==> config.mk <==
export PLATFORM = ihp-sg13g2
export DESIGN_NAME = reg_file_mp
export DESIGN_NICKNAME = d
export VERILOG_FILES = /design/src/rtl/reg_file_pkg.sv /design/src/rtl/rf_scoreboard.sv /design/src/rtl/reg_file_mp.sv
export SDC_FILE = /design/constraint.sdc
export NUM_CORES = 1
export LEC_CHECK = 0
export ABC_AREA = 1
export BUFFER_PORTS_ARGS = -buffer_cell sg13g2_buf_1
export CORE_MARGIN = 20
export CORE_UTILIZATION = 25
export CTS_CLUSTER_DIAMETER = 60
export CTS_CLUSTER_SIZE = 6
export DETAILED_ROUTE_END_ITERATION = 16
export PLACE_DENSITY = 0.35
export SYNTH_ARGS = -nofsm -noshare
export SYNTH_HDL_FRONTEND = slang
export SYNTH_SLANG_ARGS = --single-unit
==> constraint.sdc <==
create_clock -name Clk -period 1.35 [get_ports Clk]
set_input_delay 0.2025 -clock Clk [delete_from_list [all_inputs] [get_ports Clk]]
set_output_delay 0.2025 -clock Clk [all_outputs]
set_load 0.02 [all_outputs]
==> src/rtl/reg_file_pkg.sv <==
// Shared sizing defaults and types for the multi-port register file of the 9-bit ISA datapath.
// Contents:
//   RF_W, RF_D, RF_NR  default data width, address width and read-port count
//   rf_addr_t          register address type
//   rf_data_t          register data type
//   RF_RESET_VAL       default per-register reset preload (all zero)
package reg_file_pkg;

  localparam int unsigned RF_W  = 8;
  localparam int unsigned RF_D  = 4;
  localparam int unsigned RF_NR = 2;

  typedef logic [RF_D-1:0] rf_addr_t;
  typedef logic [RF_W-1:0] rf_data_t;

  localparam rf_data_t RF_RESET_VAL [2**RF_D] = '{default: '0};

endpackage

==> src/rtl/rf_scoreboard.sv <==
// Pending-bit scoreboard for reg_file_mp. One bit per register marks a destination reserved by
// a multi-cycle unit; a writeback to that register clears it.
// Ports:
//   Clk, Reset            clock, synchronous active-high reset (clears every pending bit)
//   WriteEnA/WaddrA       write port A; a write clears the target's pending bit
//   WriteEnB/WaddrB       write port B; same as A
//   IssueEn/IssueAddr     reserve a register; wins over a same-cycle write to it
//   Raddr                 packed read addresses, NR x D bits
//   Busy                  pending bit of each read address (stored state only)
//   AnyPending            OR of all pending bits
module rf_scoreboard
  import reg_file_pkg::*;
#(
  parameter int unsigned D       = RF_D,
  parameter int unsigned NR      = RF_NR,
  parameter bit          R0_ZERO = 1'b0
) (
  input  logic          Clk,
  input  logic          Reset,
  input  logic          WriteEnA,
  input  logic [D-1:0]  WaddrA,
  input  logic          WriteEnB,
  input  logic [D-1:0]  WaddrB,
  input  logic          IssueEn,
  input  logic [D-1:0]  IssueAddr,
  input  logic [NR*D-1:0] Raddr,
  output logic [NR-1:0] Busy,
  output logic          AnyPending
);

  localparam int unsigned Depth = 2**D;

  logic [Depth-1:0] pending_d, pending_q;

  always_comb begin
    pending_d = pending_q;
    if (WriteEnA) pending_d[WaddrA] = 1'b0;
    if (WriteEnB) pending_d[WaddrB] = 1'b0;
    // Issue is applied last: a same-cycle issue is newer than the writeback.
    if (IssueEn) pending_d[IssueAddr] = 1'b1;
    if (R0_ZERO) pending_d[0] = 1'b0;
  end

  always_ff @(posedge Clk) begin
    if (Reset) begin
      pending_q <= '0;
    end else begin
      pending_q <= pending_d;
    end
  end

  always_comb begin
    Busy = '0;
    for (int i = 0; i < NR; i++) begin
      Busy[i] = pending_q[Raddr[i*D +: D]];
    end
  end

  assign AnyPending = |pending_q;

endmodule

==> src/rtl/reg_file_mp.sv <==
// Multi-port register file: two write ports, NR combinational read ports, per-register reset
// preload and a pending scoreboard (rf_scoreboard) for multi-cycle destinations.
// Optional macro RF_BYPASS_EN: same-cycle write data is forwarded to matching read ports and
// their Busy is forced low. Without it, reads show stored state only.
// Ports:
//   Clk, Reset            clock, synchronous active-high reset (loads RESET_VAL, clears pending)
//   WriteEnA/WaddrA/DataInA  write port A (wins over B on an address clash)
//   WriteEnB/WaddrB/DataInB  write port B
//   IssueEn/IssueAddr     reserve a destination register
//   Raddr                 packed read addresses, port i = Raddr[i*D +: D]
//   DataOut               packed read data, port i = DataOut[i*W +: W]
//   Busy                  pending flag per read port
//   AnyPending            any register pending
module reg_file_mp
  import reg_file_pkg::*;
#(
  parameter int unsigned W       = RF_W,
  parameter int unsigned D       = RF_D,
  parameter int unsigned NR      = RF_NR,
  parameter bit          R0_ZERO = 1'b0,
  parameter logic [W-1:0] RESET_VAL [2**D] = RF_RESET_VAL
) (
  input  logic            Clk,
  input  logic            Reset,
  input  logic            WriteEnA,
  input  logic [D-1:0]    WaddrA,
  input  logic [W-1:0]    DataInA,
  input  logic            WriteEnB,
  input  logic [D-1:0]    WaddrB,
  input  logic [W-1:0]    DataInB,
  input  logic            IssueEn,
  input  logic [D-1:0]    IssueAddr,
  input  logic [NR*D-1:0] Raddr,
  output logic [NR*W-1:0] DataOut,
  output logic [NR-1:0]   Busy,
  output logic            AnyPending
);

  localparam int unsigned Depth = 2**D;

  logic [W-1:0]  regs_q [Depth];
  logic          wr_a, wr_b;
  logic [D-1:0]  rd_addr [NR];
  logic [NR-1:0] hit;
  logic [NR-1:0] sb_busy;

  // Port B is dropped when A targets the same register; address 0 is read-only zero if R0_ZERO.
  always_comb begin
    wr_a = WriteEnA && !(R0_ZERO && (WaddrA == '0));
    wr_b = WriteEnB && !(R0_ZERO && (WaddrB == '0)) && !(WriteEnA && (WaddrA == WaddrB));
  end

  always_ff @(posedge Clk) begin
    if (Reset) begin
      for (int i = 0; i < Depth; i++) begin
        regs_q[i] <= RESET_VAL[i];
      end
      if (R0_ZERO) regs_q[0] <= '0;
    end else begin
      if (wr_a) regs_q[WaddrA] <= DataInA;
      if (wr_b) regs_q[WaddrB] <= DataInB;
    end
  end

  always_comb begin
    for (int i = 0; i < NR; i++) begin
      rd_addr[i] = Raddr[i*D +: D];
    end
  end

  always_comb begin
    DataOut = '0;
    hit     = '0;
    for (int i = 0; i < NR; i++) begin
      DataOut[i*W +: W] = regs_q[rd_addr[i]];
`ifdef RF_BYPASS_EN
      // No forwarding during Reset: those writes never commit.
      if (!Reset && WriteEnA && (WaddrA == rd_addr[i])) begin
        DataOut[i*W +: W] = DataInA;
        hit[i]            = 1'b1;
      end else if (!Reset && WriteEnB && (WaddrB == rd_addr[i])) begin
        DataOut[i*W +: W] = DataInB;
        hit[i]            = 1'b1;
      end
`endif
      if (R0_ZERO && (rd_addr[i] == '0)) begin
        DataOut[i*W +: W] = '0;
        hit[i]            = 1'b0;
      end
    end
  end

  rf_scoreboard #(
    .D       (D),
    .NR      (NR),
    .R0_ZERO (R0_ZERO)
  ) u_scoreboard (
    .Clk        (Clk),
    .Reset      (Reset),
    .WriteEnA   (WriteEnA),
    .WaddrA     (WaddrA),
    .WriteEnB   (WriteEnB),
    .WaddrB     (WaddrB),
    .IssueEn    (IssueEn),
    .IssueAddr  (IssueAddr),
    .Raddr      (Raddr),
    .Busy       (sb_busy),
    .AnyPending (AnyPending)
  );

  // A forwarded read carries the fresh result, so it is not busy.
  assign Busy = sb_busy & ~hit;

endmodule

==> results of run 1 <==
[repair_timing]
| item | in CTS | in global routing |
|---|---|---|
| endpoints found under the setup margin | 19 | 19 |
| cloned | 0 | 0 |
| pin swaps | 78 | 70 |
| resized for setup | 186 | 47 |
| setup buffers | 19 | 15 |
| hold buffers | 0 | 0 |
[layer usage]
layer   share of wire  wire length, microns
Metal5        0.00064                    45
Metal4          0.015                  1090
Metal3           0.47                 33300
Metal2           0.51                 36000
[power groups by stage]
stage	Combinational (mW)	Sequential (mW)	Clock (mW)
after floorplan	0.774	5.99	0
after global placement	1.43	6.03	0
after detailed placement	1.43	6.03	0
after CTS	1.56	6.01	7.41
after global routing	1.73	6.02	7.65
final	1.58	6.01	7.32
[worst reg2reg max path, stage by stage, from the launching register on]
cell,delay (ns)
sg13g2_dfrbpq_2,0.21
sg13g2_buf_1,0.09
sg13g2_nand4_1,0.14
sg13g2_o21ai_1,0.07
[cell usage after synthesis (5+ instances only)]
library cell and number:
sg13g2_a22oi_1 6, sg13g2_nand2b_1 7, sg13g2_nor2b_1 222, sg13g2_nand4_1 6, sg13g2_buf_8 22, sg13g2_inv_1 85, sg13g2_nand3_1 273, sg13g2_and2_1 13
sg13g2_o21ai_1 125, sg13g2_nand2_2 18, sg13g2_a21oi_1 113, sg13g2_a21oi_2 10, sg13g2_nor2_1 32, sg13g2_nand2_1 374, sg13g2_buf_16 12, sg13g2_buf_2 34
sg13g2_nor2b_2 40, sg13g2_dfrbpq_1 144, sg13g2_buf_4 7, sg13g2_and3_1 5, sg13g2_nor2_2 15, sg13g2_buf_1 69
[cell families (layout without fill, tap and decap cells)]
family / after synthesis / count (layout) / share of synthesized area
and+or+nand+nor: 1017 / 1017 / 0.423
buffers and inverters: 234 / 545 / 0.120
other: 1 / 144 / 0.000350
AOI/OAI and AO/OA: 254 / 254 / 0.114
xor gates and xnor gates: 3 / 3 / 0.00210
DFF: 144 / 144 / 0.340
[final cells by class]
type	instances	share of cell area
multi-input combinational	1274	0.412
sequential	144	0.260
timing repair buffer	390	0.183
clock buffer	49	0.0805
tie	144	0.0379
inverter	90	0.0235
clock inverter	16	0.00316
[sequential cells by signal (all words and copies together), names as in the netlist]
name                    cells
regs_q                    128
u_scoreboard.pending_q     16
[layout by cell type, fill, tap and decap left out, drive strengths merged, types with 47 or more instances in the layout]
cell type	instances
nor2b	262
o21ai	125
dfrbpq	144
nand3	273
tiehi	144
nor2	47
inv	106
buf	439
nand2	392
a21oi	123
[metrics by stage]
stage / std cells / util
2_1_floorplan: 1796 / -
3_3_place_gp: 2011 / 0.296
3_5_place_dp: 2011 / 0.296
4_1_cts: 2092 / 0.335
5_1_grt: 2107 / 0.339
6_report: 2107 / 0.339
[worst paths after layout]
kind,to,slack (ns),cells after the start
setup / recovery,DataOut[0],-0.07,6
hold / removal,u_scoreboard.pending_q[14],0.14,3
setup reg to reg,u_scoreboard.pending_q[7],0.70,3
hold reg to reg,regs_q[1][2],0.29,2
==> summary by stage, run 1 <==
Yosys
The number of warnings issued by yosys is 1. After technology mapping, the gate count stands at 1653. The fraction of the yosys area taken by sequential cells is 0.340. Counting flops and latches in the post-synthesis netlist gives 144. The number of distinct library cell variants in the gate-level netlist after synthesis is 31. A synthesized cell averages 12.5 sq um.

In the post-synthesis netlist, the biggest area contributors are sg13g2_dfrbpq_1, sg13g2_nand2_1, sg13g2_nand3_1. The biggest area contributor in the post-synthesis netlist is sg13g2_dfrbpq_1. Of the post-synthesis cell area, the dominant cell type holds 0.340. In this run the cell area of the synthesized design comes to 0.0207 sq mm.

Among all flip-flop cells after synthesis, the most frequent one is sg13g2_dfrbpq_1.

Clock network
The clock-pin slew on the worst setup and hold paths is 0.02 ns. The CTS tree is done. Clock tree synthesis selected as its root buffer the cell sg13g2_buf_16.

The TritonCTS buffer count is 49. The clock tree buffer depth is 3. The number of sinks on the clock net is 144. The H-tree was split into 5 levels. The clock insertion delay at the later pin of the skew report is 0.30 ns.

Critical path
The critical path is of the reg2out type. STA puts the critical path data arrival time at 1.22 ns. The cell at the slowest stage of the critical path is sg13g2_dfrbpq_2. STA classifies the critical path endpoint as an output pin. Broken down by cell family, the worst path's largest delay share belongs to simple AND/OR/NAND/NOR gates. The required time of the critical path is 1.15 ns. The biggest cell delay along the critical path is 0.19 ns.

The kind of start point of the critical path is a flop. The critical path starts at regs_q[3][0]. The largest fanout of any net on the critical path is 2.

The startpoint identified for the worst register-to-register timing path is u_scoreboard.pending_q[7]. The critical path contains buffers and inverters numbering 2 combined. Traced cell by cell, the critical path runs through inv_4 > o21ai_1 > nand3_1 > and2_1 > a22oi_1 > buf_2.

Cells and area
The net count of the finished layout is 2134. The final cell area excluding filler cells is 0.0276 sq mm. In the final layout, flip-flops and latches occupy 0.00717 sq mm. The proportion of layout cells with a drive suffix above 1 is 0.222. The number of filler instances in the final layout is 5537. The number of antenna diodes in the final layout is 0. From synthesis to final layout, the design area changed by 33.2%.

The area taken by multi-input logic gates is 0.0114 sq mm.

Global route
The number of global-route vias before repair was 12300. The busiest metal layer after global routing is Metal2. For this run, global-route usage on Metal4 was measured as 0. For this run, global-route usage on Metal2 was measured as 0.199. The first-pass GRT wire length is 100 mm. The global-route total usage across every layer is 0.0863. The number of antenna violations at the first check in global routing was 0.

The aggregate global routing overflow is 0. The global-route Metal3 utilization is 0.150. The largest net degree at the start of global routing is 17.

Floorplan
In this run the vertical extent of the chip is 328 microns. The initial core utilization is 0.254. The number of primary I/O pins is 60. The core area is 0.0815 sq mm. The floorplan die area is 0.108 sq mm. From left edge to right edge, the die measures 328 microns. The count of inserted tapcells is 0. The number of standard-cell rows in the floorplan is 75.

Timing
The final number of max-transition violations came to 0. The worst clock skew on the final layout is 0 ns. Setup violations remaining at the end of the flow were counted as 11. The final total negative setup slack is -0.372 ns. The worst pin sits at a relative slew slack of 0.842. The transition time at the pin with the least slew margin is 0.395 ns. Setup repair after global routing could not meet its margin everywhere.

Across all setup checks in the final design, the least slack found is -0.0710 ns. The final period utilization is 1.05. The count of final hold-check violations came to 0.

The top achievable clock speed is 704 MHz. The number of max-fanout violations in the final report came to 1. The smallest clock period supported by the final layout is computed as 1.42 ns. Across all hold checks on the routed design, the worst slack comes to 0.136 ns.

Placement
The total cell area at the placement stage is 0.0241 sq mm. The weighted congestion reported at the end of routability-driven placement is 0.490. Detailed placement finished with a half-perimeter wire length of 58.5 mm.

The post-place setup slack is -0.232 ns. The number of I/O port buffers is 59.

Power and ir drop
Of the total power, the share spent switching nets is 0.201. In this run the power spent charging and discharging nets is 2.99 mW. The internal power is 11.9 mW. The maximum ir drop on the vdd rail is 25600 uV. In this run the power density over the cells is 540 mW/mm^2. Of the total power, registers draw 0.403. For this design the static power due to leakage is 3530 nW. The total design power is 14.9 mW. The share of total power dissipated in combinational logic is 0.106. The clock share of power is 0.491.

Detailed routing
In this run the remaining antenna-violating nets after routing total 0. In this run, the number of DRC markers left after iteration 0 of detailed routing was 557. The number of vias in the routed layout is 12000.

The first TritonRoute pass finished after 5 iterations. In the routed design, unresolved DRC markers number 0. The final layout contains routed wiring with a total length of 70.5 mm. Using the TritonRoute via totals, the vias-per-cell ratio works out to 5.68. The wire length per cell after detailed routing is 33.4 microns.

Min path
The start point of the worst min-delay path is IssueAddr[3]. The path type of the worst min-delay path is in2reg.

Run status
The flow ran to the end, but the final reports show violations. The final reports fail on fanout limit, setup timing.

Flow run
The reported max-cap violation count is 0.
(Power assumes the default switching activity.)
==> run 2: changes to the inputs <==
- CORE_MARGIN: 20 -> 25
- clock period: 1.35 -> 1.5 ns (I/O delays scaled with it)
==> run 2 against run 1 <==
  * Flip-flop and latch count unchanged
  * Utilization shrank 1.5 points
  * Non-clock buffer count down 38
  * Routed wire length increased by 2.8%
  * Total power shrank 11%
  * Highest routed layer unchanged
  * The run ends with fanout limit unresolved
  * Final cell count shrank 1.8%
  * Critical path type unchanged
  * Critical endpoint is now DataOut[4]
  * Clock-buffer cell count unchanged
  * Sequential share of layout area is 1.1 points higher
  * Design area down 4.6%
  * Global-route usage decreased by 0.28 points
  * Largest cell class unchanged
  * First-iteration DRC count grew 8.1%
==> summary by stage, run 2 (synthesis gave the netlist of run 1 again) <==
Run status
The run finished, with violations left. The checks that failed: fanout limit.

Detailed routing
Dividing the detail-routed wire length by the instance count gives 35.0 microns. The via density per instance is 5.79. The routed wire length is 72.4 mm. Once detail routing completed, the nets flagged for antenna violations numbered 0. For this run, the detailed router's first-pass iteration total came to 4. The number of vias in the routed layout is 12000. After the first detailed-routing iteration, the DRC count stood at 602.

The number of remaining DRC errors is 0.

Critical path
The cell at the slowest stage of the critical path is sg13g2_o21ai_1. Data arrives at the worst endpoint at 1.27 ns. Of all nets on the critical path, the largest fanout is 3. STA classifies the critical path startpoint as a flop. The critical path's most frequent cell is sg13g2_o21ai_1.

The critical path crosses 6 cells after its start point. The required time of the critical path is 1.27 ns. By startpoint and endpoint, the worst setup path is classified as reg2out. In this run the critical register-to-register path is captured at u_scoreboard.pending_q[6]. The worst path buffer plus inverter count is 1.

The signal on the critical path passes through nand2b_1 > o21ai_1 > o21ai_1 > nand3_1 > nand2_2 > buf_8. The path depth of the worst reg2reg path is 4. The setup slack of the most critical reg-to-reg path is 0.80 ns. The dominant delay contributor by cell family on the critical path is simple AND/OR/NAND/NOR gates.

The start of the worst register-to-register path is u_scoreboard.pending_q[6]. On the worst path, the slowest cell contributes a delay of 0.24 ns. STA classifies the critical path endpoint as an output pin.

Timing
The number of max-fanout violations in the final report is 1. The final number of max-transition violations is 0. In the finished design, the share of the clock period the worst path needs comes to 0.998. The tightest slew margin relative to the limit is 0.817. The top achievable clock speed is 668 MHz. The final total negative setup slack is 0 ns. The worst clock skew on the final layout is 0 ns. The setup violation total in the final timing report is 0. The transition time at the pin with the least slew margin is 0.459 ns. The post-layout minimum cycle time is 1.50 ns. The count of final hold-check violations is 0. Setup repair after global routing could not meet its margin everywhere.

Clock network
The clock insertion delay at the later pin of the skew report is 0.30 ns. The TritonCTS buffer count is 49. The clock root buffer master is sg13g2_buf_16.

After clock tree synthesis, the clock-pin slew on the worst setup and hold paths is 0.02 ns. TritonCTS built the clock tree. The count of H-tree levels built during CTS is 5.

The clock tree buffer depth is 3. Counting every sink on the clock net gives 144.

Power and ir drop
The worst-case IR drop observed on VDD is 16100 uV. Of the total power, the clock network draws 0.493. Of the total power, the share spent switching nets is 0.200. The leakage component of the power is 3560 nW. The internal power of the cells totals 10.6 mW. For this design the total switching power over the nets is 2.67 mW.

The share of total power dissipated in sequential elements is 0.406. Dividing total power by cell area gives a power density of 506 mW/mm^2. The combinational share of power is 0.101.

Global route
The global-route total usage across every layer is 0.0835. The total overflow left after global routing is 0. The number of global-route vias before repair came to 12200. The number of antenna violations at the first check in global routing is 0. The largest net degree at the start of global routing is 17.

The first global-routing pass estimated 102 mm of wire.

Floorplan
The number of standard-cell rows in the floorplan is 75. The count of inserted tapcells is 0. The core area is 0.0814 sq mm. The floorplan die area is 0.114 sq mm. The die is 338 microns wide.

In this run the count of I/O pins placed on the die edge is 60. The initial utilization of the core area, before any placement, comes to 0.255. From bottom edge to top edge, the die measures 338 microns.

Min path
The number of instances on the worst hold path is 3. The sink of the worst hold path is u_scoreboard.pending_q[14]. The startpoint identified for the worst hold timing path is IssueAddr[3]. The path type of the worst min-delay path is in2reg.

Cells and area
The proportion of layout cells with a drive suffix above 1 is 0.188. The top register by number of flip-flops is regs_q. The register with the most flip-flops in the layout has 128 of them.

In the final layout, the registers with the most flip-flops are regs_q: 128 flops, u_scoreboard.pending_q: 16 flops. The area growth from synthesis to layout is 27.0%. The final layout contains 2096 nets. Measured on the finished design, the core utilization comes to 0.323. In the layout the commonest cells are sg13g2_nand2_1, sg13g2_nand3_1, sg13g2_nor2b_1.

0 antenna diodes ended up in the layout. The flip-flop and latch area is 0.00713 sq mm. The most common library cell in the layout ignoring fill and taps is sg13g2_nand2_1. Summing all multi-input logic gate instances after layout gives 0.0113 sq mm. After filler insertion, the fill cell instance count of the layout stands at 5626.

Placement
Detailed placement finished with a half-perimeter wire length of 59.4 mm. Port buffering added 59 buffers. The weighted congestion reported at the end of routability-driven placement is 0.523.

Flow run
The reported max-cap violation count is 0.
## run 2: cell count changes in the layout (fill, tap and decap cells not counted), sizes merged
cell,previous run,this run
buf,439,401
## run 2: cell type report
class,instances,area share
Clock inverter,16,0.00331
Timing Repair Buffer,352,0.151
Inverter,90,0.0220
Clock buffer,49,0.0844
Multi-Input combinational cell,1274,0.428
Sequential cell,144,0.271
Tie cell,144,0.0397
## run 2: worst max-delay path by stage
stage / endpoint / start / slack [ns]
2_1_floorplan: DataOut[12] / Raddr[6] / 0.32
3_3_place_gp: DataOut[0] / Raddr[2] / -0.21
3_5_place_dp: DataOut[11] / Raddr[6] / -0.29
4_1_cts: DataOut[2] / regs_q[11][2] / -0.07
5_1_grt: DataOut[0] / regs_q[7][0] / -0.14
6_report: DataOut[4] / regs_q[6][4] / 0.003
## run 2: power groups by stage
stage	Clock [mW]	Sequential [mW]	Combinational, mW
floorplan	0	5.39	0.696
global placement	0	5.43	1.24
detailed placement	0	5.43	1.24
CTS	6.64	5.39	1.30
global route	6.87	5.41	1.46
finish	6.57	5.40	1.34
## run 2: what timing repair did
| action | in CTS | in global routing |
|---|---|---|
| hold buffers | 0 | 0 |
| setup endpoints to repair | 18 | 18 |
| cloned | 0 | 0 |
| hold endpoints to repair | 0 | 0 |
| setup buffers | 9 | 8 |
| pin swaps | 29 | 53 |
| resized for setup | 66 | 86 |
## run 2: layer usage
layer,wire (microns),vias up,global-route usage,part of all wire
Metal1,-,6154,-,-
Metal2,36600,5611,0.191,0.51
Metal3,34400,216,0.146,0.47
Metal4,1430,2,0.00157,0.020
Metal5,3,-,0,0.000041
## run 2: metrics by stage
| step | instances | hold WS [ns] | worst slack, ns | instance area (sq um) | power [mW] |
|---|---|---|---|---|---|
| final | 2069 | 0.151 | 0.00334 | 26300 | 13.3 |
| after global routing | 2069 | 0.105 | -0.143 | 26300 | 13.7 |
| after CTS | 2061 | 0.107 | -0.0711 | 25900 | 13.3 |
| after global placement | 1988 | 0.290 | -0.213 | 23300 | 6.67 |
| after detailed placement | 1989 | 0.289 | -0.292 | 23300 | 6.67 |
| after floorplan | 1796 | 0.274 | 0.323 | 21800 | 6.09 |
## run 2: worst register-to-register path: cells and delay by family, from the launching register on
family	cells	stage delay, ns
DFF	1	0.21
AOI/OAI and AO/OA	2	0.16
buffers and inverters	1	0.11
and+or+nand+nor	1	0.09
==> run 3: changes to the inputs <==
- CORE_ASPECT_RATIO: default -> 0.6
==> run 3 against run 2 <==
  * The run still ends with fanout limit unresolved
  * Fmax hardly changed
  * Routed wire length is 2.9% higher
  * Flip-flop and latch count stayed put
  * Global-route usage is 0.098 points higher
  * Largest power group unchanged
==> summary by stage, run 3 (synthesis gave the netlist of run 1 again) <==
Timing
The final worst setup slack is 0.00231 ns. Of the available clock period, the critical path in the final layout requires 0.998. Setup repair after global routing could not meet its margin everywhere. Setup violations remaining at the end of the flow were counted as 0. The transition time at the pin with the least slew margin is 0.426 ns. The number of max-fanout violations in the final report is 1. The final number of max-transition violations is 0. The worst clock skew on the final layout is 0 ns. Static timing analysis puts the maximum clock frequency at 668 MHz. The count of final hold-check violations is 0. The post-layout minimum cycle time is 1.50 ns. The tightest slew margin relative to the limit is 0.830.

Cells and area
The antenna cell count is 0. The library cells used most frequently in the layout, excluding fill and tap cells, are sg13g2_nand2_1, sg13g2_nand3_1, sg13g2_nor2b_1. From synthesis to final layout, the design area changed by 27.7%. The count of cells in the finished layout, fillers not included, comes to 2063.

The area taken by multi-input logic gates is 0.0113 sq mm. regs_q holds more flip-flops than any other register. The most common library cell in the layout ignoring fill and taps is sg13g2_nand2_1. The proportion of layout cells with a drive suffix above 1 is 0.193. The flip-flop count of the largest register, all copies and words added is 128. The filler cells instantiated in the layout total 5621. The flip-flop and latch area is 0.00712 sq mm.

The largest registers in the layout are regs_q: 128 flops, u_scoreboard.pending_q: 16 flops. The number of nets in the layout is 2090.

Power and ir drop
Total power for the finished layout comes to 13.4 mW. The areal power density over the cells is 506 mW/mm^2. The combinational share of power is 0.101. Cell internal power was estimated by the tool at 10.6 mW. Of the total power, registers draw 0.403. Of the total power, the share spent switching nets is 0.205. The switching component of the power is 2.75 mW.

For this design the static power due to leakage is 3560 nW. Of the total power, the clock network draws 0.496. The worst-case IR drop observed on VDD is 15300 uV.

Placement
The post-place setup slack is -0.301 ns. The number of I/O port buffers is 59. In this run, placement finished with an instance count of 1987. The congestion estimate from routability-driven global placement came to 0.501.

The placed wire-length estimate after detailed placement is 61.8 mm.

Run status
The flow ran to the end, but the final reports show violations. The checks that failed: fanout limit.

Floorplan
The initialized floorplan defines 58 standard-cell rows. For this configuration, the core starts out at a cell density of 0.255. The floorplan step defined a die boundary enclosing 0.115 sq mm. The horizontal extent of the die is 422 microns.

The core area is 0.0813 sq mm. Tap insertion was completed with 0 tapcells. The number of primary I/O pins is 60.

The vertical die dimension is 273 microns.

Critical path
The largest single stage delay on the critical path is 0.16 ns. The dominant delay contributor by cell family on the critical path is buffers and inverters. Among all stages on the critical path, the largest delay is contributed by sg13g2_buf_4.

By instance count, the cell type seen most on the critical path is sg13g2_buf_2. The critical path goes through buf_1 > buf_4 > buf_2 > a21oi_1 > o21ai_1 > nand3_1 > and2_1 > a22oi_1 > buf_2. For flop-to-flop paths, the worst setup slack is 0.86 ns. At the worst endpoint, the required time is 1.27 ns. The type of element capturing the critical path is an output pin. The worst path buffer plus inverter count is 4. The largest fanout of any net on the critical path is 8.

The critical path class is in2out. STA classifies the critical path startpoint as an input pin. At the worst endpoint, the arrival time is 1.27 ns.

Detailed routing
The length of routed Metal3 wiring is 41.2 mm. The detailed-router iteration count before antenna repair is 4. In this run the remaining antenna-violating nets after routing total 0. The via density per instance is 5.68.

Wire segments on Metal4 add up to 1.35 mm in the final route. The routed length on Metal2 is 32.0 mm. The routed wire length is 74.6 mm.

Dividing the detail-routed wire length by the instance count gives 36.1 microns. The number of DRC markers in iteration 0 is 558. For this run, design rule violations remaining after detail routing come to 0.

For this block, the via count after detailed routing is 11700.

Global route
In the global route stage, overall resource usage came out at 0.0845. Entering global routing, the biggest net connects 17 pins. The number of antenna violations at the first check in global routing is 0. The first-pass GRT wire length is 104 mm. Global routing finished with a remaining overflow of 0. The number of global-route vias before repair is 12500.

Flow run
The reported max-cap violation count is 0.

Clock network
The count of H-tree levels built during CTS is 5. The number of sinks on the clock net is 144. The clock root buffer master is sg13g2_buf_16. In this run, CTS created clock tree buffers numbering 49. Clock latency on the worst-skew pair, taken at its later pin, is 0.30 ns.

The CTS tree is done. The clock-pin slew on the worst setup and hold paths is 0.02 ns. No sink is reached through more buffers than the 3 on the longest clock path.

Min path
The path type of the worst min-delay path is in2reg.
-- run 3: changes by cell type in the layout (fill, tap and decap cells not counted), moves of 4 or more --
cell and delta:
sg13g2_buf_1 -24, sg13g2_buf_8 +15, sg13g2_dfrbpq_1 +8, sg13g2_dfrbpq_2 -8, sg13g2_nand2_1 -4, sg13g2_nand2_2 +4
-- run 3: layer usage --
layer | share of wire | GRT usage
Metal2 | 0.43 | 0.163
Metal3 | 0.55 | 0.171
Metal4 | 0.018 | 0.00178
Metal5 | 0.00072 | 0.000235
-- run 3: layout make-up --
class | count | share of cell area
tie cells | 144 | 0.0395
flip-flops and latches | 144 | 0.269
inverters | 90 | 0.0213
multi-input cells | 1274 | 0.427
clock inverters | 16 | 0.00329
repair buffers | 346 | 0.156
clock buffers | 49 | 0.0840
-- run 3: what timing repair did --
item,in CTS,in global routing
setup buffers,0,15
hold buffers,0,0
endpoints found under the setup margin,18,17
pin swaps,25,40
gates resized for setup,61,77
-- run 3: worst min-delay path: stages --
cell and delay [ns]:
sg13g2_buf_1 0.07, sg13g2_nand2_1 0.07, sg13g2_o21ai_1 0.07
-- run 3: worst paths after layout --
kind,start,to,cells after the start
worst max-delay path,Raddr[0],DataOut[0],9
worst min-delay path,IssueAddr[3],u_scoreboard.pending_q[14],3
worst max register to register,u_scoreboard.pending_q[6],u_scoreboard.pending_q[6],4
worst min register to register,regs_q[11][2],regs_q[11][2],2
-- run 3: power by group through the flow --
| stage | Combinational, mW | Sequential [mW] | Clock, mW |
|---|---|---|---|
| 6_report | 1.35 | 5.40 | 6.64 |
| 5_1_grt | 1.48 | 5.41 | 6.90 |
| 4_1_cts | 1.30 | 5.40 | 6.70 |
| 3_5_place_dp | 1.28 | 5.43 | 0 |
| 3_3_place_gp | 1.28 | 5.43 | 0 |
| 2_1_floorplan | 0.696 | 5.39 | 0 |
-- run 3: per-stage QoR --
step | setup TNS (ns) | instance area (sq um) | hold WS, ns | util
3_5_place_dp | -1.85 | 23600 | 0.291 | 0.290
6_report | 0 | 26500 | 0.172 | 0.325
5_1_grt | -0.523 | 26500 | 0.138 | 0.325
3_3_place_gp | -0.804 | 23600 | 0.288 | 0.290
2_1_floorplan | 0 | 21800 | 0.274 | -
4_1_cts | -0.0945 | 26000 | 0.129 | 0.320
